This design was run with modified .lib files in place of the original ASAP7 PDK's. Gate delays, capacitances and power were changed (see the excerpt below), so these are not the results of the original ASAP7. The PDK's .lef, .gds and wire RC files are unchanged.

### src/rtl/z80fi_insn_recorder.sv
// z80fi_insn_recorder
//   Producer side of the z80fi formal interface. It follows one instruction at a
//   time through the core:
//     - captures A/F/IP when the instruction starts;
//     - collects the fetched opcode bytes;
//     - captures A/F/IP when the instruction retires.
//   On retirement it presents one complete record with a single-cycle
//   z80fi_valid pulse. The block only observes the core and never drives it.
//
// Ports
//   clk, reset          core clock; synchronous active-high reset
//   insn_start          pulse, first cycle of a new instruction
//   fetch_valid         fetch_byte belongs to the current instruction
//   fetch_byte          opcode/operand byte, in fetch order
//   insn_done           pulse, the current instruction retires this cycle
//   cur_a/cur_f/cur_ip  live A, F and IP taps
//   z80fi_valid         one-cycle pulse, the record outputs are complete
//   z80fi_insn          fetched bytes, first-fetched byte in [7:0], unfetched bytes zero
//   z80fi_insn_len      number of bytes fetched (1..MAX_LEN)
//   z80fi_reg_*_in      A/F/IP at insn_start
//   z80fi_reg_*_out     A/F/IP at insn_done
//   rec_overflow        sticky flag, an instruction fetched more than MAX_LEN bytes
//
// MAX_LEN must be in the range 1..7 because the length field is 3 bits wide.

module z80fi_insn_recorder #(
  parameter int MAX_LEN = 4
) (
  input  logic                   clk,
  input  logic                   reset,
  input  logic                   insn_start,
  input  logic                   fetch_valid,
  input  logic [7:0]             fetch_byte,
  input  logic                   insn_done,
  input  logic [7:0]             cur_a,
  input  logic [7:0]             cur_f,
  input  logic [15:0]            cur_ip,
  output logic                   z80fi_valid,
  output logic [8*MAX_LEN-1:0]   z80fi_insn,
  output logic [2:0]             z80fi_insn_len,
  output logic [7:0]             z80fi_reg_a_in,
  output logic [7:0]             z80fi_reg_f_in,
  output logic [15:0]            z80fi_reg_ip_in,
  output logic [7:0]             z80fi_reg_a_out,
  output logic [7:0]             z80fi_reg_f_out,
  output logic [15:0]            z80fi_reg_ip_out,
  output logic                   rec_overflow
);

  typedef enum logic {IDLE, ACTIVE} state_t;

  state_t                 state_reg, state_next;
  logic [2:0]             count_reg, count_next;
  logic [8*MAX_LEN-1:0]   buf_reg, buf_next, buf_merged;
  logic [7:0]             a_in_reg, f_in_reg;
  logic [15:0]            ip_in_reg;

  logic                   valid_reg;
  logic [8*MAX_LEN-1:0]   insn_reg;
  logic [2:0]             len_reg;
  logic [7:0]             rec_a_in_reg, rec_f_in_reg, rec_a_out_reg, rec_f_out_reg;
  logic [15:0]            rec_ip_in_reg, rec_ip_out_reg;
  logic                   overflow_reg;

  logic                   active, retire, fetch_cur, fetch_new, room;
  logic                   store_cur, overflow_hit, emit;
  logic [2:0]             count_merged;

  assign active = (state_reg == ACTIVE);
  assign retire = active && insn_done;

  // A byte belongs to the running instruction unless that instruction is
  // being aborted this cycle (start without done). In the abort case the
  // byte goes to the freshly started instruction.
  assign fetch_cur = fetch_valid && active && (!insn_start || insn_done);
  assign fetch_new = fetch_valid && insn_start && !fetch_cur;

  assign room         = (count_reg < 3'(MAX_LEN));
  assign store_cur    = fetch_cur && room;
  assign overflow_hit = fetch_cur && !room;
  assign count_merged = count_reg + {2'b00, store_cur};

  // A retire with no bytes at all is malformed and produces no record.
  assign emit = retire && (count_merged != 3'd0);

  // The buffer as it looks with this cycle's byte included. A retire uses
  // this view so that a byte fetched in the retire cycle is recorded.
  for (genvar gi = 0; gi < MAX_LEN; gi++) begin : g_merge
    assign buf_merged[8*gi +: 8] = (store_cur && (count_reg == 3'(gi)))
                                   ? fetch_byte : buf_reg[8*gi +: 8];
  end

  always_comb begin
    state_next = state_reg;
    count_next = count_reg;
    buf_next   = buf_reg;
    if (insn_start) begin
      // Start a new capture. Any retiring instruction has already taken its
      // record from buf_merged in this same cycle.
      state_next    = ACTIVE;
      buf_next      = '0;
      buf_next[7:0] = fetch_new ? fetch_byte : 8'h00;
      count_next    = fetch_new ? 3'd1 : 3'd0;
    end else if (retire) begin
      state_next = IDLE;
      buf_next   = '0;
      count_next = 3'd0;
    end else if (active) begin
      buf_next   = buf_merged;
      count_next = count_merged;
    end
  end

  always_ff @(posedge clk) begin
    if (reset) begin
      state_reg      <= IDLE;
      count_reg      <= 3'd0;
      buf_reg        <= '0;
      a_in_reg       <= 8'h00;
      f_in_reg       <= 8'h00;
      ip_in_reg      <= 16'h0000;
      valid_reg      <= 1'b0;
      insn_reg       <= '0;
      len_reg        <= 3'd0;
      rec_a_in_reg   <= 8'h00;
      rec_f_in_reg   <= 8'h00;
      rec_ip_in_reg  <= 16'h0000;
      rec_a_out_reg  <= 8'h00;
      rec_f_out_reg  <= 8'h00;
      rec_ip_out_reg <= 16'h0000;
      overflow_reg   <= 1'b0;
    end else begin
      state_reg    <= state_next;
      count_reg    <= count_next;
      buf_reg      <= buf_next;
      valid_reg    <= emit;
      overflow_reg <= overflow_reg | overflow_hit;
      if (insn_start) begin
        a_in_reg  <= cur_a;
        f_in_reg  <= cur_f;
        ip_in_reg <= cur_ip;
      end
      // The record registers change only on retire and hold their value
      // until the next retire.
      if (emit) begin
        insn_reg       <= buf_merged;
        len_reg        <= count_merged;
        rec_a_in_reg   <= a_in_reg;
        rec_f_in_reg   <= f_in_reg;
        rec_ip_in_reg  <= ip_in_reg;
        rec_a_out_reg  <= cur_a;
        rec_f_out_reg  <= cur_f;
        rec_ip_out_reg <= cur_ip;
      end
    end
  end

  assign z80fi_valid      = valid_reg;
  assign z80fi_insn       = insn_reg;
  assign z80fi_insn_len   = len_reg;
  assign z80fi_reg_a_in   = rec_a_in_reg;
  assign z80fi_reg_f_in   = rec_f_in_reg;
  assign z80fi_reg_ip_in  = rec_ip_in_reg;
  assign z80fi_reg_a_out  = rec_a_out_reg;
  assign z80fi_reg_f_out  = rec_f_out_reg;
  assign z80fi_reg_ip_out = rec_ip_out_reg;
  assign rec_overflow     = overflow_reg;

endmodule

### config.mk
export PLATFORM = asap7
export DESIGN_NAME = z80fi_insn_recorder
export DESIGN_NICKNAME = d
export VERILOG_FILES = /design/src/rtl/z80fi_insn_recorder.sv
export SDC_FILE = /design/constraint.sdc
export NUM_CORES = 1
export LEC_CHECK = 0
export BC_NLDM_LIB_FILES = /design/modified/asap7sc7p5t_AO_RVT_FF_nldm_211120.lib /design/modified/asap7sc7p5t_INVBUF_RVT_FF_nldm_220122.lib /design/modified/asap7sc7p5t_OA_RVT_FF_nldm_211120.lib /design/modified/asap7sc7p5t_SIMPLE_RVT_FF_nldm_211120.lib /design/modified/asap7sc7p5t_SEQ_RVT_FF_nldm_220123.lib
export CORE_UTILIZATION = 51
export CORNER = BC
export DETAILED_ROUTE_END_ITERATION = 7
export DONT_BUFFER_PORTS = 1
export PLACE_DENSITY = 0.66
export RECOVER_POWER = 50
export SKIP_LAST_GASP = 1
export SYNTH_ARGS = -nofsm -noshare
export SYNTH_HDL_FRONTEND = slang
export SYNTH_SLANG_ARGS = --single-unit
### constraint.sdc
# times in ps, capacitances in fF
create_clock -name clk -period 450 [get_ports clk]
set_input_delay 0 -clock clk [delete_from_list [all_inputs] [get_ports clk]]
set_output_delay 0 -clock clk [all_outputs]
set_load 2 [all_outputs]
### asap7_excerpts/config.mk
# From asap7/config.mk (excerpt)
# A value set with ?= is a default, which the design's own settings replace.
export DONT_USE_CELLS          = *x1p*_ASAP7* *xp*_ASAP7*
export DONT_USE_CELLS          += SDF* ICG*
export IO_PLACER_H             ?= M4
export IO_PLACER_V             ?= M5
export MIN_ROUTING_LAYER       ?= M2
export MIN_CLK_ROUTING_LAYER   ?= M4
export MAX_ROUTING_LAYER       ?= M7
### asap7_excerpts/tech.lef
# From asap7/lef/asap7_tech_1x_201209.lef (excerpt)
LAYER M2
  TYPE ROUTING ;
  DIRECTION HORIZONTAL ;
  WIDTH 0.018 ;
  PITCH 0.045 0.036 ;
END M2
LAYER M3
  TYPE ROUTING ;
  DIRECTION VERTICAL ;
  PITCH 0.036 ;
  WIDTH 0.018 ;
END M3
LAYER M4
  TYPE ROUTING ;
  DIRECTION HORIZONTAL ;
  PITCH 0.048 ;
  WIDTH 0.024 ;
END M4
LAYER M5
  TYPE ROUTING ;
  DIRECTION VERTICAL ;
  PITCH 0.048 ;
  WIDTH 0.024 ;
END M5
LAYER M6
  TYPE ROUTING ;
  DIRECTION HORIZONTAL ;
  PITCH 0.064 ;
  WIDTH 0.032 ;
END M6
LAYER M7
  TYPE ROUTING ;
  DIRECTION VERTICAL ;
  PITCH 0.064 ;
  WIDTH 0.032 ;
  TYPE ROUTING ;
  DIRECTION VERTICAL ;
END M7
# From asap7/lef/asap7sc7p5t_28_R_1x_220121a.lef (excerpt)
SITE asap7sc7p5t
  CLASS CORE ;
  SIZE 0.054 BY 0.270 ;
END asap7sc7p5t
### asap7_excerpts/setRC.tcl
# From asap7/setRC.tcl (excerpt)
# Resistance in kohm and capacitance in fF, per um of wire. Final timing uses extracted values instead.
set_layer_rc -layer M2 -resistance 4.62311E-02 -capacitance 1.84542E-01
set_layer_rc -layer M3 -resistance 3.63251E-02 -capacitance 1.53955E-01
set_layer_rc -layer M4 -resistance 2.03083E-02 -capacitance 1.89434E-01
set_layer_rc -layer M5 -resistance 1.93005E-02 -capacitance 1.71593E-01
set_layer_rc -layer M6 -resistance 1.18619E-02 -capacitance 1.76146E-01
set_layer_rc -layer M7 -resistance 1.25311E-02 -capacitance 1.47030E-01
set_wire_rc -signal -resistance 3.23151E-02 -capacitance 1.73323E-01
set_wire_rc -clock -resistance 5.13971E-02 -capacitance 1.44549E-01
### asap7_excerpts/modified/cells.lib
/* modified .lib (not the original values) */
/* Excerpt of the modified library that the flow read. Cells: for some kinds of gate, the type with
   the most instances after synthesis of the first run. It also covers part of the worst setup path
   after layout of the first run. Some of that path's arcs have their delay table, with only the
   index points near the path's slews and loads. The other tables are samples, cut to their first
   index points. All files have the units and conditions of the first. Everything else is left out.
   */
/* /design/modified/asap7sc7p5t_AO_RVT_FF_nldm_211120.lib (modified) */
library (asap7sc7p5t_AO_RVT_FF_nldm_211120) {
  delay_model : table_lookup;
  capacitive_load_unit (1,ff);
  leakage_power_unit : "1pW";
  time_unit : "1ps";
  voltage_unit : "1V";
  nom_voltage : 0.77;
  lu_table_template (delay_template_7x7_x1) {
    variable_1 : input_net_transition;
    variable_2 : total_output_net_capacitance;
  }
  cell (AOI211x1_ASAP7_75t_R) {
    area : 0.17496;
    pin (Y) {
      direction : output;
      function : "(!A1 * !B * !C) + (!A2 * !B * !C)";
      timing () {
        related_pin : "A2";
        timing_sense : negative_unate;
        timing_type : combinational;
        cell_fall (delay_template_7x7_x1) {
          index_1 ("20, 40, 80");
          index_2 ("1.44, 2.88");
          values ( \
            "27.9138, 36.6844", \
            "35.7186, 45.6392", \
            "46.1123, 58.6805" \
          );
        }
      }
    }
    pin (A1) {
      direction : input;
      capacitance : 1.18134;
    }
    pin (A2) {
      direction : input;
      capacitance : 1.28613;
    }
    pin (B) {
      direction : input;
      capacitance : 1.25784;
    }
    pin (C) {
      direction : input;
      capacitance : 1.36699;
    }
  }
  cell (AOI21x1_ASAP7_75t_R) {
    area : 0.11664;
    leakage_power () {
      value : 62.2103;
    }
    pin (Y) {
      direction : output;
      function : "(!A1 * !B) + (!A2 * !B)";
    }
    pin (A1) {
      direction : input;
      capacitance : 1.59933;
    }
    pin (A2) {
      direction : input;
      capacitance : 1.4058;
    }
    pin (B) {
      direction : input;
      capacitance : 1.60169;
    }
  }
}
/* /design/modified/asap7sc7p5t_INVBUF_RVT_FF_nldm_220122.lib (modified) */
library (asap7sc7p5t_INVBUF_RVT_FF_nldm_211120) {
  lu_table_template (delay_template_7x7_x1) {
    variable_1 : input_net_transition;
    variable_2 : total_output_net_capacitance;
  }
  cell (BUFx2_ASAP7_75t_R) {
    area : 0.0729;
    leakage_power () {
      value : 44.3591;
    }
    pin (Y) {
      direction : output;
      function : "A";
      timing () {
        related_pin : "A";
        timing_sense : positive_unate;
        timing_type : combinational;
        cell_fall (delay_template_7x7_x1) {
          index_1 ("5, 10, 20, 40");
          index_2 ("1.44, 2.88");
          values ( \
            "26.3883, 30.7428", \
            "29.615, 33.9728", \
            "35.7724, 40.1474", \
            "45.1388, 49.7687" \
          );
        }
      }
    }
    pin (A) {
      direction : input;
      capacitance : 0.536649;
    }
  }
  cell (INVx1_ASAP7_75t_R) {
    area : 0.04374;
    leakage_power () {
      value : 21.2005;
    }
    pin (Y) {
      direction : output;
      function : "!A";
      timing () {
        related_pin : "A";
        timing_sense : negative_unate;
        timing_type : combinational;
        cell_rise (delay_template_7x7_x1) {
          index_1 ("5, 10");
          index_2 ("0.72, 1.44, 2.88");
          values ( \
            "10.4506, 14.4242, 22.2054", \
            "13.4245, 17.808, 25.554" \
          );
        }
      }
    }
    pin (A) {
      direction : input;
      capacitance : 0.799948;
    }
  }
}
/* /design/modified/asap7sc7p5t_OA_RVT_FF_nldm_211120.lib (modified) */
library (asap7sc7p5t_OA_RVT_FF_nldm_211120) {
  lu_table_template (delay_template_7x7_x1) {
    variable_1 : input_net_transition;
    variable_2 : total_output_net_capacitance;
  }
  power_lut_template (power_template_7x7_x1) {
    variable_1 : input_transition_time;
    variable_2 : total_output_net_capacitance;
  }
  cell (OA211x2_ASAP7_75t_R) {
    area : 0.11664;
    leakage_power () {
      value : 70.3168;
    }
    pin (Y) {
      direction : output;
      function : "(A1 * B * C) + (A2 * B * C)";
      timing () {
        related_pin : "A2";
        timing_sense : positive_unate;
        timing_type : combinational;
        cell_fall (delay_template_7x7_x1) {
          index_1 ("160, 320");
          index_2 ("1.44, 2.88");
          values ( \
            "62.3562, 66.1368", \
            "83.5534, 87.7372" \
          );
        }
      }
      internal_power () {
        related_pin : "C";
        when : "(!A1 * A2 * B)";
        rise_power (power_template_7x7_x1) {
          index_1 ("5, 10, 20");
          index_2 ("1.44, 2.88, 5.76");
          values ( \
            "0.159635, 0.163808, 0.170231", \
            "0.158154, 0.162186, 0.168665", \
            "0.156317, 0.159723, 0.16171" \
          );
        }
      }
    }
    pin (A1) {
      direction : input;
      capacitance : 0.633164;
    }
    pin (A2) {
      direction : input;
      capacitance : 0.66739;
    }
    pin (B) {
      direction : input;
      capacitance : 0.51131;
    }
    pin (C) {
      direction : input;
      capacitance : 0.523295;
    }
  }
}
/* /design/modified/asap7sc7p5t_SIMPLE_RVT_FF_nldm_211120.lib (modified) */
library (asap7sc7p5t_SIMPLE_RVT_FF_nldm_250407) {
  lu_table_template (delay_template_7x7) {
    variable_1 : input_net_transition;
    variable_2 : total_output_net_capacitance;
  }
  power_lut_template (power_template_7x7) {
    variable_1 : input_transition_time;
    variable_2 : total_output_net_capacitance;
  }
  cell (AND3x1_ASAP7_75t_R) {
    area : 0.08748;
    cell_leakage_power : 41.9135;
    leakage_power () {
      value : 41.9135;
    }
    pin (Y) {
      direction : output;
      function : "(A * B * C)";
    }
    pin (A) {
      direction : input;
      capacitance : 0.940784;
    }
    pin (B) {
      direction : input;
      capacitance : 0.881924;
    }
    pin (C) {
      direction : input;
      capacitance : 0.9294;
    }
  }
  cell (AND3x2_ASAP7_75t_R) {
    area : 0.10206;
    pin (Y) {
      direction : output;
      function : "(A * B * C)";
      timing () {
        related_pin : "C";
        timing_sense : positive_unate;
        timing_type : combinational;
        cell_rise (delay_template_7x7) {
          index_1 ("40, 80, 160");
          index_2 ("2.88, 5.76");
          values ( \
            "57.3337, 67.5072", \
            "63.9272, 74.2342", \
            "73.7805, 84.406" \
          );
        }
      }
    }
    pin (A) {
      direction : input;
      capacitance : 0.941941;
    }
    pin (B) {
      direction : input;
      capacitance : 0.881762;
    }
    pin (C) {
      direction : input;
      capacitance : 0.929546;
    }
  }
  cell (NAND2x1_ASAP7_75t_R) {
    area : 0.08748;
    cell_leakage_power : 48.195;
    leakage_power () {
      value : 48.195;
    }
    pin (Y) {
      direction : output;
      function : "(!A) + (!B)";
      timing () {
        related_pin : "A";
        timing_sense : negative_unate;
        timing_type : combinational;
        cell_rise (delay_template_7x7) {
          index_1 ("5, 10, 20");
          index_2 ("0.72, 1.44");
          values ( \
            "10.4692, 13.1722", \
            "12.6819, 15.4011", \
            "16.5973, 19.8327" \
          );
        }
      }
      internal_power () {
        related_pin : "B";
        rise_power (power_template_7x7) {
          index_1 ("5, 10, 20");
          index_2 ("0.72, 1.44, 2.88");
          values ( \
            "0.209784, 0.229361, 0.247274", \
            "0.191335, 0.208321, 0.228077", \
            "0.184813, 0.194974, 0.208607" \
          );
        }
      }
    }
    pin (A) {
      direction : input;
      capacitance : 1.15451;
    }
    pin (B) {
      direction : input;
      capacitance : 1.15619;
    }
  }
  cell (NOR2x1_ASAP7_75t_R) {
    area : 0.08748;
    cell_leakage_power : 38.5332;
    leakage_power () {
      value : 38.5332;
    }
    pin (Y) {
      direction : output;
      function : "(!A * !B)";
      timing () {
        related_pin : "A";
        timing_sense : negative_unate;
        timing_type : combinational;
        cell_rise (delay_template_7x7) {
          index_1 ("5, 10");
          index_2 ("0.72, 1.44, 2.88");
          values ( \
            "12.7678, 16.3226, 23.2753", \
            "15.0612, 18.7295, 25.7169" \
          );
        }
      }
    }
    pin (A) {
      direction : input;
      capacitance : 1.50343;
    }
    pin (B) {
      direction : input;
      capacitance : 1.52378;
    }
  }
  cell (OR2x2_ASAP7_75t_R) {
    area : 0.08748;
    cell_leakage_power : 65.1474;
    leakage_power () {
      value : 65.1474;
    }
    pin (Y) {
      direction : output;
      function : "(A) + (B)";
      timing () {
        related_pin : "A";
        timing_sense : positive_unate;
        timing_type : combinational;
        cell_rise (delay_template_7x7) {
          index_1 ("5, 10, 20");
          index_2 ("1.44, 2.88");
          values ( \
            "15.2836, 17.8037", \
            "16.9535, 19.4672", \
            "20.1009, 22.6145" \
          );
        }
      }
    }
    pin (A) {
      direction : input;
      capacitance : 0.706166;
    }
    pin (B) {
      direction : input;
      capacitance : 0.703612;
    }
  }
  cell (XNOR2x2_ASAP7_75t_R) {
    area : 0.16038;
    cell_leakage_power : 75.6389;
    leakage_power () {
      value : 75.6389;
    }
    pin (Y) {
      direction : output;
      function : "(A * B) + (!A * !B)";
      timing () {
        related_pin : "A";
        timing_sense : non_unate;
        timing_type : combinational;
        cell_rise (delay_template_7x7) {
          index_1 ("5, 10, 20");
          index_2 ("1.44, 2.88");
          values ( \
            "38.9824, 43.2451", \
            "41.1545, 45.4274", \
            "44.9563, 49.2237" \
          );
        }
      }
    }
    pin (A) {
      direction : input;
      capacitance : 1.03895;
    }
    pin (B) {
      direction : input;
      capacitance : 0.973766;
    }
  }
}
/* /design/modified/asap7sc7p5t_SEQ_RVT_FF_nldm_220123.lib (modified) */
library (asap7sc7p5t_SEQ_RVT_FF_nldm_220123) {
  lu_table_template (delay_template_7x7) {
    variable_1 : input_net_transition;
    variable_2 : total_output_net_capacitance;
  }
  power_lut_template (passive_power_template_7x1) {
    variable_1 : input_transition_time;
  }
  cell (DFFHQNx1_ASAP7_75t_R) {
    area : 0.2916;
    leakage_power () {
      value : 126.586;
    }
    pin (QN) {
      direction : output;
      function : "IQN";
      timing () {
        related_pin : "CLK";
        timing_sense : non_unate;
        timing_type : rising_edge;
        cell_rise (delay_template_7x7) {
          index_1 ("10, 20, 40");
          index_2 ("1.44, 2.88, 5.76");
          values ( \
            "78.3972, 89.4666, 108.015", \
            "83.6867, 94.7415, 113.251", \
            "91.2219, 102.273, 120.78" \
          );
        }
      }
    }
    pin (CLK) {
      direction : input;
      capacitance : 0.54289;
      internal_power () {
        when : "(!D * !QN)";
        fall_power (passive_power_template_7x1) {
          index_1 ("5, 10, 20");
          values ( \
            "0.729938, 0.724046, 0.718802" \
          );
        }
      }
    }
    pin (D) {
      direction : input;
      capacitance : 0.646204;
    }
    ff (IQN,IQNN) {
      clocked_on : "CLK";
      next_state : "!D";
    }
  }
}
Results with the modified .lib:
### Yosys cells after proc, flatten, opt, wreduce, memory -nomap -nowiden

Index checks and enable logic that the tools add are counted.

| storage, ports and cells | value |
|---|---|
| bits in read-only memories | 0 |
| latch bits | 0 |
| register bits | 169 |
| memory bits (writable) | 0 |
| memories kept | 0 |
| bits of input ports | 45 |

| operators by class | value |
|---|---|
| multipliers | 0 |
| order comparisons | 1 |
| equality and inequality tests | 3 |
| $add $sub $neg | 1 |
| reduce and logical (&&, ||, !) cells | 21 |
| shifts and indexed selects | 0 |
| divide/modulo/power cells | 0 |
| bitwise operators | 1 |
| multiplexer cells | 14 |

Operators with widths:

| operator | number |
|---|---|
| $mux 8 | 8 |
| $logic_and 1x1->1 | 12 |
| $mux 3 | 3 |
| $eq 3x2->1 const B | 2 |
| $reduce_bool 3->1 | 2 |
| $add 3x1->3 | 1 |
| $eq 3x1->1 const B | 1 |
| $logic_not 1->1 | 3 |
| $logic_not 3->1 | 1 |
| $lt 3x3->1 const B | 1 |
| $mux 1 | 3 |
| $reduce_or 3->1 | 1 |
| $reduce_bool 2->1 | 1 |
| $logic_or 1x1->1 | 1 |
| $or 1x1->1 | 1 |

### Longest topological paths before layout

Gate-level depths: netlist of the first run.

| depth | value |
|---|---|
| depth in word-level cells | 9 |
| depth in mapped cells | 8 |

### Worst setup path after synthesis of the first run

Ideal clock, no wire load.

| timing path | value |
|---|---|
| path kind | flip-flop to flip-flop |
| from | register state_reg (netlist: active) |
| to | register insn_reg[10] (netlist: z80fi_insn[10]) |
| arrival | 378.2 ps |
| path slack | 40.6 ps |
| stages on the path, launching flop included | 9 |
| library setup time | 31.2 ps |
| path buffers | 4 |
| cell sequence | DFFHQNx1 > BUFx4f > INVx1 > OA211x2 > BUFx2 > BUFx6f > BUFx4f > AOI21x1 > OA31x2 |

| on the way | value |
|---|---|
| word-level cells in the longest chain between the ends | 6 |
| elaborated cells on any way between the ends | 9 |

RTL lines:

| element | line | source |
|---|---|---|
| from (decl) | 52 | `state_t state_reg, state_next;` |
| from (signal assigned) | 133 | `state_reg <= state_next;` |
| $logic_and 1x1->1 (2 in series) | 75 | `assign fetch_cur = fetch_valid && active && (!insn_start \|\| insn_done);` |
| $logic_and 1x1->1 | 79 | `assign store_cur = fetch_cur && room;` |
| $add 3x1->3 | 81 | `assign count_merged = count_reg + {2'b00, store_cur};` |
| $reduce_bool 3->1 | 84 | `assign emit = retire && (count_merged != 3'd0);` |
| $logic_and 1x1->1 | 84 |  |
| to (signal assigned) | 146 | `insn_reg <= buf_merged;` |
| to (decl) | 59 | `logic [8*MAX_LEN-1:0] insn_reg;` |

Several ways; a longest one is shown, not always the timed one.
A chain may end at the register's enable or synchronous reset.

### Worst setup path in the final report of the first run

| timing path | value |
|---|---|
| from | register count_reg[1] |
| to | register rec_ip_out_reg[14] (netlist: z80fi_reg_ip_out[14]) |

| on the way | value |
|---|---|
| word-level cells in the longest chain between the ends | 5 |

RTL lines:

| element | line | source |
|---|---|---|
| from (decl) | 53 | `logic [2:0] count_reg, count_next;` |
| from (signal assigned) | 134 | `count_reg <= count_next;` |
| $lt 3x3->1 | 78 | `assign room = (count_reg < 3'(MAX_LEN));` |
| $logic_and 1x1->1 | 79 |  |
| $add 3x1->3 (*) | 81 |  |
| $reduce_bool 3->1 (*) | 84 |  |
| $logic_and 1x1->1 (*) | 84 |  |
| to (signal assigned) | 153 | `rec_ip_out_reg <= cur_ip;` |
| to (decl) | 62 | `logic [15:0] rec_ip_in_reg, rec_ip_out_reg;` |

Every way passes the cells marked *; elsewhere a longest branch is shown, timed or not.

### Use of the excerpt's cells after synthesis of the first run

Instances and area:

| cell | number | total area (µm²) |
|---|---|---|
| DFFHQNx1 | 169 | 49.280 |
| INVx1 | 109 | 4.768 |
| OA211x2 | 99 | 11.547 |
| NAND2x1 | 67 | 5.861 |
| BUFx2 | 52 | 3.791 |
| AND3x1 | 38 | 3.324 |
| OR2x2 | 33 | 2.887 |
| AOI21x1 | 32 | 3.732 |
| AOI211x1 | 13 | 2.274 |
| NOR2x1 | 3 | 0.262 |
| XNOR2x2 | 1 | 0.160 |
| other types (14) | 156 | 20.704 |
| all cells | 772 | 108.592 |

### Cell delays on the worst setup path of the routed design of the first run

Loads are pin plus wire capacitance. Wire resistance can move a delay away from a plain table lookup.

| start of the path | value |
|---|---|
| path kind | flip-flop to flip-flop |
| launch clock arrival | 127.7 ps |

Arc by arc:

| cell | timing arc | edges | input wire delay (ps) | slew at the input (ps) | load (fF) | cell delay (ps) |
|---|---|---|---|---|---|---|
| DFFHQNx1 | CLK -> QN | rise -> rise | 0.0 | 27.1 | 5.36 | 113.2 |
| AND3x2 | C -> Y | rise -> rise | 0.4 | 82.7 | 3.83 | 67.5 |
| AOI211x1 | A2 -> Y | rise -> fall | 0.3 | 38.6 | 2.87 | 44.9 |
| BUFx6f | A -> Y | fall -> fall | 0.2 | 57.8 | 61.57 | 68.0 |
| OA211x2 | A2 -> Y | fall -> fall | 52.8 | 199.4 | 0.77 | 65.8 |
| BUFx2 | A -> Y | fall -> fall | 0.1 | 16.6 | 0.78 | 31.7 |

| at the end point | value |
|---|---|
| arrival | 572.6 ps |
| data required time | 577.6 ps |
| path slack | 5.0 ps |

Results with the modified .lib:
==> results of run 1 <==
-- how the worst min path moves through the flow --
stage,startpoint,end,slack (ps),cells after the start
final,reset,z80fi_insn_len[2],-2,6
after floorplan,insn_start,active,-0.5,1
after global placement,reset,count_reg[2],-9,1
after CTS,fetch_byte[2],z80fi_insn[2],-117,2
after detailed placement,reset,count_reg[2],-9,1
after global routing,reset,z80fi_insn_len[2],-4,6
-- cells in the mapped netlist --
cell type  count  area, um2
DFFHQNx1     169       49.3
AOI211x1      13       2.27
OA31x2        40       8.75
OR2x2         33       2.89
AND5x1         1      0.117
AO211x2        1      0.233
AO32x1         2      0.233
AND2x2        12       1.05
INVx1        109       4.77
BUFx4          1      0.102
NAND2x1       67       5.86
AO21x1         3      0.262
AND2x4         1      0.146
AND3x1        38       3.32
BUFx4f         6      0.700
BUFx3         16       1.40
AO221x1        1      0.146
OA211x2       99       11.5
BUFx2         52       3.79
AND4x1         8      0.816
BUFx6f         5      0.729
XNOR2x2        1      0.160
OA21x2        59       6.02
AOI21x1       32       3.73
NOR2x1         3      0.262
-- kinds of logic after synthesis --
logic type                Yosys count  share of synthesized area [%]
and+or+nand+nor                   163                           13.3
xor gates and xnor gates            1                          0.148
DFF                               169                           45.4
buffers and inverters             189                           10.6
AOI/OAI and AO/OA                 250                           30.6
-- worst max-delay path: cells and delay by family, from the launching register on --
kind	cells	cell delay, ps
flops	1	113
buf+inv	2	100
simple gates	1	68
compound gates	2	111
-- stage by stage --
step / instance area [um2] / hold slack [ps] / utilization [%] / power, mW
2_1_floorplan: 109 / -0.486 / - / 0.741
3_3_place_gp: 108 / -8.96 / 51.8 / 0.744
3_5_place_dp: 108 / -8.62 / 51.8 / 0.745
4_1_cts: 126 / -117 / 60.6 / 1.26
5_1_grt: 137 / -3.96 / 65.7 / 1.31
6_report: 137 / -1.69 / 65.7 / 1.28
-- repair_timing --
| action | 4_1_cts | 5_1_grt |
|---|---|---|
| setup endpoints to repair | 0 | 3 |
| gates resized for setup | 0 | 2 |
| hold buffers | 172 | 149 |
| endpoints found under the hold margin | 166 | 117 |
-- report_power, final --
| group | internal, mW | switching (mW) |
|---|---|---|
| clock network | 0.246 | 0.251 |
| logic | 0.0738 | 0.0988 |
| registers | 0.596 | 0.0143 |
| total | 0.916 | 0.364 |
-- area by class of cell --
class,instances,area (um2)
clock buffer,21,4.46
inverter,109,4.80
multi-input combinational,414,47.8
timing repair buffer,342,25.9
fill,946,71.2
sequential,169,49.3
tap,106,3.09
clock inverter,11,1.30
-- metal layers --
| metal | vias to the layer above | routed length (um) | global-route usage (%) |
|---|---|---|---|
| M3 | 542 | 1280 | 19.9 |
| M4 | 115 | 256 | 3.70 |
| M7 | - | 0 | 0 |
| M5 | 2 | 101 | 2.78 |
| M1 | 3166 | - | - |
| M6 | 0 | 0 | 0 |
| M2 | 4345 | 834 | 20.1 |
-- layout by cell type, fill, tap and decap left out, drive strengths merged, types with 2 or more instances in the layout --
| master | netlist | routed |
|---|---|---|
| BUF | 80 | 363 |
| DFFHQN | 169 | 169 |
| INV | 109 | 119 |
| OA211 | 99 | 99 |
| NAND2 | 67 | 67 |
| OA21 | 59 | 59 |
| OA31 | 40 | 40 |
| AND3 | 38 | 38 |
| OR2 | 33 | 33 |
| AOI21 | 32 | 32 |
| AOI211 | 13 | 13 |
| AND2 | 13 | 13 |
| AND4 | 8 | 8 |
| AO21 | 3 | 3 |
| NOR2 | 3 | 3 |
| AO32 | 2 | 2 |
==> results by group, run 1 <==
Status
  – Outcome: complete, but fails checks
  – Failing checks: negative hold slack, max-slew violations

Synth
  – Seq/Total Area, Yosys: 45.4%
  – Number of library cell types mapped by synthesis: 25
  – Synth Instances: 772
  – Synth warnings: 1
  – Mapped Area: between 100 and 150 um2
  – Seq cells post-synth: around 170
  – Avg Cell Area, Syn: 0.141 um2
  – Syn Nets: 817

Critical path
  – Startpoint types: register
  – Crit path capture: z80fi_reg_ip_out[14]
  – WP data arrival: 573 ps
  – Worst Path Required: approximately 580 ps
  – Reg2reg start: count_reg[1]
  – Reg2reg setup slack: 5 ps
  – Slowest library cell on the worst path: DFFHQNx1
  – CP startpoint: count_reg[1]
  – Crit path kind: register to register
  – Nature of the critical path endpoint: register
  – Worst Reg-to-Reg Cells: 5
  – Cells along the critical path: AND3x2, AOI211x1, BUFx6f, OA211x2, BUFx2
  – Largest stage delay, worst path: 113 ps
  – Reg2reg end: z80fi_reg_ip_out[14]
  – CP Max Fanout: 64

Clocking
  – CTS tree: done
  – Clock sinks: 169
  – H-Tree Depth: 4
  – Worst-skew pair later-pin latency: 130 ps
  – Longest Clk Path Bufs: 2
  – Clock root buffer: BUFx4
  – Setup Fix Bufs, Post-CTS: 0
  – Reg clk slew, reported paths: 28 ps
  – Clock buffer count from CTS: 17

Timing
  – Setup TNS: 0 ps
  – Final Cycle Share: 98.9%
  – PnR worst setup slack: 5.01 ps
  – Fin. max-slew vios: 36
  – Max frequency: 2.25 GHz
  – RSZ-0062 raised after global routing: no
  – Setup Skew: 7.77 ps
  – Setup-failing EPs final: 0
  – Worst-margin pin slew: 417 ps
  – Worst relative slew slack: -30.2%
  – Hold Slack: -1.69 ps
  – Post-layout min period: 445 ps
  – Final hold violations: 1

Layout
  – Area Overhead vs Synth: 25.8%
  – # nets final: 1098
  – Diodes inserted: 0
  – Fraction of layout cells with a size suffix above 1: 58.3%
  – Finished Layout Cells: 1172

GRT
  – Vias in the first global route: 6904
  – First-pass GRT wire length: 3460 um
  – GRT Util Overall: around a tenth
  – Largest net degree at the start of global routing: 66
  – Global route overflow: 0

Drt
  – Final WL: roughly 2500 um
  – Vias post-DR: 8170
  – Initial drt markers: between 200 and 250
  – Post-DR wirelength/cell: 2.11 um
  – Drt drc: 0
  – Antenna Nets Post-Route: 0
  – Drt pass-1 iters: 4
  – Vias/cell: approximately 7.0

Floorplan
  – Number of core rows: 53
  – Die height: around 17 um
  – Total core area: around 210 um2
  – Die width: 16.6 um
  – Full die area: roughly 280 um2
  – IO Pins: 146
  – Initial Util: 52.2%

Pwr
  – Leak Pwr: 60.4 nW
  – VDD IR max: 3380 uV
  – Pwr Density: 9370 mW/mm2

Run
  – Max-cap violation count: 0

Placement
  – # port buffers: 0
  – Post-place setup slack: 13.6 ps
  – Hpwl dp: 1370 um
  – GPL Wtd Cong: 0.550
  – DP Cell Count: 820

Hold path
  – HP Class: input port to register
Note: power is estimated with default switching activity, not from simulation.
==> inputs of run 2 (changes only) <==
- CORE_MARGIN: default -> 0.75
- SKIP_LAST_GASP: 1 -> default
Results with the modified .lib:
==> run 2 against run 1 <==
  * The run now ends clean
  * Setup slack gained 5.0 ps
  * Maximum frequency up 1.1%
  * Worst hold slack gained 6.9 ps
  * Final cell count increased by 0.60%
  * Sequential cell count unchanged
  * Count of clock-buffer cells in the layout is 1 higher
  * Wire length shrank 2.7%
  * Sequential share of layout area decreased by 0.23 points
  * Design area grew 0.65%
  * Clock power increased by 4.2%
  * Sequential power is essentially flat
  * Global-route usage grew 0.58 points
  * Largest power group unchanged
==> results by group, run 2 (synthesis results as in run 1) <==
Layout
  – Area Overhead vs Synth: 26.6% (was 25.8%)
  – Finished Layout Cells: 1179 (was 1172)
  – Multi-input gate area: 47.8 um2 (unchanged)
  – Most frequent cells in the layout: BUFx2, DFFHQNx1, INVx1 (unchanged)
  – Reg area: 49.3 um2 (unchanged)
  – Diodes inserted: 0 (unchanged)
  – Fraction of layout cells with a size suffix above 1: 58.7% (was 58.3%)
  – Fillers: 940 (was 946)
  – Final instance area: 138 um2 (was 137 um2)
  – Leading cell type in the layout, fill and taps excluded: BUFx2 (unchanged)
  – # nets final: 1105 (was 1098)

GRT
  – First-pass GRT wire length: 3430 um (was 3460 um)
  – Global route overflow: 0 (unchanged)
  – GRT Util Overall: 10.1% (was 9.56%)
  – Largest net degree at the start of global routing: 83 (was 66)
  – Vias in the first global route: 6923 (was 6904)

Clocking
  – Reg clk slew, reported paths: 28 ps (about the same)
  – CTS tree: done (unchanged)
  – H-Tree Depth: 4 (unchanged)
  – Clock root buffer: BUFx4 (unchanged)
  – Clock buffer count from CTS: 17 (unchanged)
  – Longest Clk Path Bufs: 2 (unchanged)
  – Clock sinks: 169 (unchanged)
  – Worst-skew pair later-pin latency: 128 ps (was 130 ps)

Drt
  – Drt pass-1 iters: 4 (unchanged)
  – Antenna Nets Post-Route: 0 (unchanged)
  – Final WL: 2400 um (was 2470 um)
  – Vias post-DR: 8121 (was 8170)
  – Post-DR wirelength/cell: 2.04 um (was 2.11 um)
  – Drt drc: 0 (unchanged)
  – Vias/cell: 6.89 (was 6.97)
  – Initial drt markers: 221 (was 229)

Placement
  – Placed cell areas: 108 um2 (about the same)
  – Hpwl dp: 1370 um (about the same)
  – # port buffers: 0 (unchanged)
  – GPL Wtd Cong: 0.559 (was 0.550)
  – Post-place setup slack: 32.2 ps (was 13.6 ps)
  – DP Cell Count: 821 (was 820)

Floorplan
  – IO Pins: 146 (unchanged)
  – Number of core rows: 53 (unchanged)
  – Die width: 16.1 um (was 16.6 um)
  – Initial Util: 52.0% (was 52.2%)
  – Total core area: 209 um2 (was 208 um2)
  – Die height: 16.1 um (was 16.6 um)
  – Full die area: 259 um2 (was 275 um2)

Critical path
  – CP Max Fanout: 32 (was 64)
  – Crit path kind: register to register (unchanged)
  – Startpoint types: register (unchanged)
  – WP data arrival: 551 ps (was 573 ps)
  – Buf/Inv on CP: 2 (unchanged)
  – Slowest library cell on the worst path: DFFHQNx1 (unchanged)
  – Top delay family on crit path: simple AND/OR/NAND/NOR gates (was flip-flops)
  – Nature of the critical path endpoint: register (unchanged)
  – Largest stage delay, worst path: 114 ps (was 113 ps)
  – Worst Path Required: 561 ps (was 578 ps)
  – Cells along the critical path: AND3x2, BUFx4, AND4x1, OA31x2, BUFx2 (was AND3x2, AOI211x1, BUFx6f, OA211x2, BUFx2)

Timing
  – Post-layout min period: 440 ps (was 445 ps)
  – Hold Slack: 5.24 ps (was -1.69 ps)
  – PnR worst setup slack: 10.0 ps (was 5.01 ps)
  – Setup Skew: 6.74 ps (was 7.77 ps)
  – Final Cycle Share: 97.8% (was 98.9%)
  – Setup TNS: 0 ps (unchanged)
  – Worst-margin pin slew: 231 ps (was 417 ps)
  – Worst relative slew slack: 27.9% (was -30.2%)
  – RSZ-0062 raised after global routing: no (unchanged)
  – Max frequency: 2.27 GHz (was 2.25 GHz)
  – Fin. max-slew vios: 0 (was 36)
  – Setup-failing EPs final: 0 (unchanged)
  – Final hold violations: 0 (was 1)

Pwr
  – Leak Pwr: 60.8 nW (was 60.4 nW)
  – Pwr Density: 9450 mW/mm2 (was 9370 mW/mm2)
  – VDD IR max: 3730 uV (was 3380 uV)

Hold path
  – HP Class: input port to register (unchanged)

Status
  – Outcome: completed (was complete, but fails checks)

Run
  – Max-cap violation count: 0 (unchanged)
-- run 2: cell type report --
| type | instances | area share (%) |
|---|---|---|
| clock buffer | 22 | 3.57 |
| clock inverter | 10 | 0.869 |
| inverter | 109 | 3.51 |
| multi-input combinational | 414 | 34.8 |
| sequential | 169 | 35.8 |
| tap | 106 | 2.25 |
| timing repair buffer | 349 | 19.2 |
-- run 2: metal layers --
metal / up-vias / track usage, % / wire length, um
M1: 3180 / - / -
M2: 4352 / 20.8 / 818
M3: 478 / 21.7 / 1260
M4: 111 / 3.88 / 239
M5: 0 / 2.80 / 85
M6: 0 / 0 / 0
M7: - / 0 / 0
-- run 2: metrics by stage --
stage | power, mW | utilization (%)
2_1_floorplan | 0.741 | -
3_3_place_gp | 0.744 | 51.6
3_5_place_dp | 0.745 | 51.6
4_1_cts | 1.28 | 60.6
5_1_grt | 1.33 | 65.9
6_report | 1.30 | 65.9
-- run 2: what timing repair did --
item,4_1_cts,5_1_grt
hold buffers,172,154
endpoints found under the setup margin,0,16
endpoints found under the hold margin,139,117
setup buffers,0,0
resized for setup,0,3
-- run 2: worst paths after layout --
kind	startpoint	end	slack (ps)	depth (start not counted)
worst max-delay path	count_reg[1]	buf_reg[4]	10	5
worst min-delay path	reset	count_reg[2]	5	6
worst max register to register	count_reg[1]	buf_reg[4]	10	5
worst min register to register	buf_reg[23]	z80fi_insn[23]	85	2
-- run 2: worst reg2reg max path: stages, from the launching register on --
cell and delay, ps:
DFFHQNx1 114, AND3x2 67, BUFx4 97, AND4x1 89, OA31x2 30, BUFx2 27
-- run 2: report_power, final --
| group | switching, mW | internal (mW) | leakage (nW) |
|---|---|---|---|
| clock network | 0.250 | 0.268 | 2.93 |
| logic | 0.0985 | 0.0728 | 34.7 |
| registers | 0.0143 | 0.596 | 23.2 |
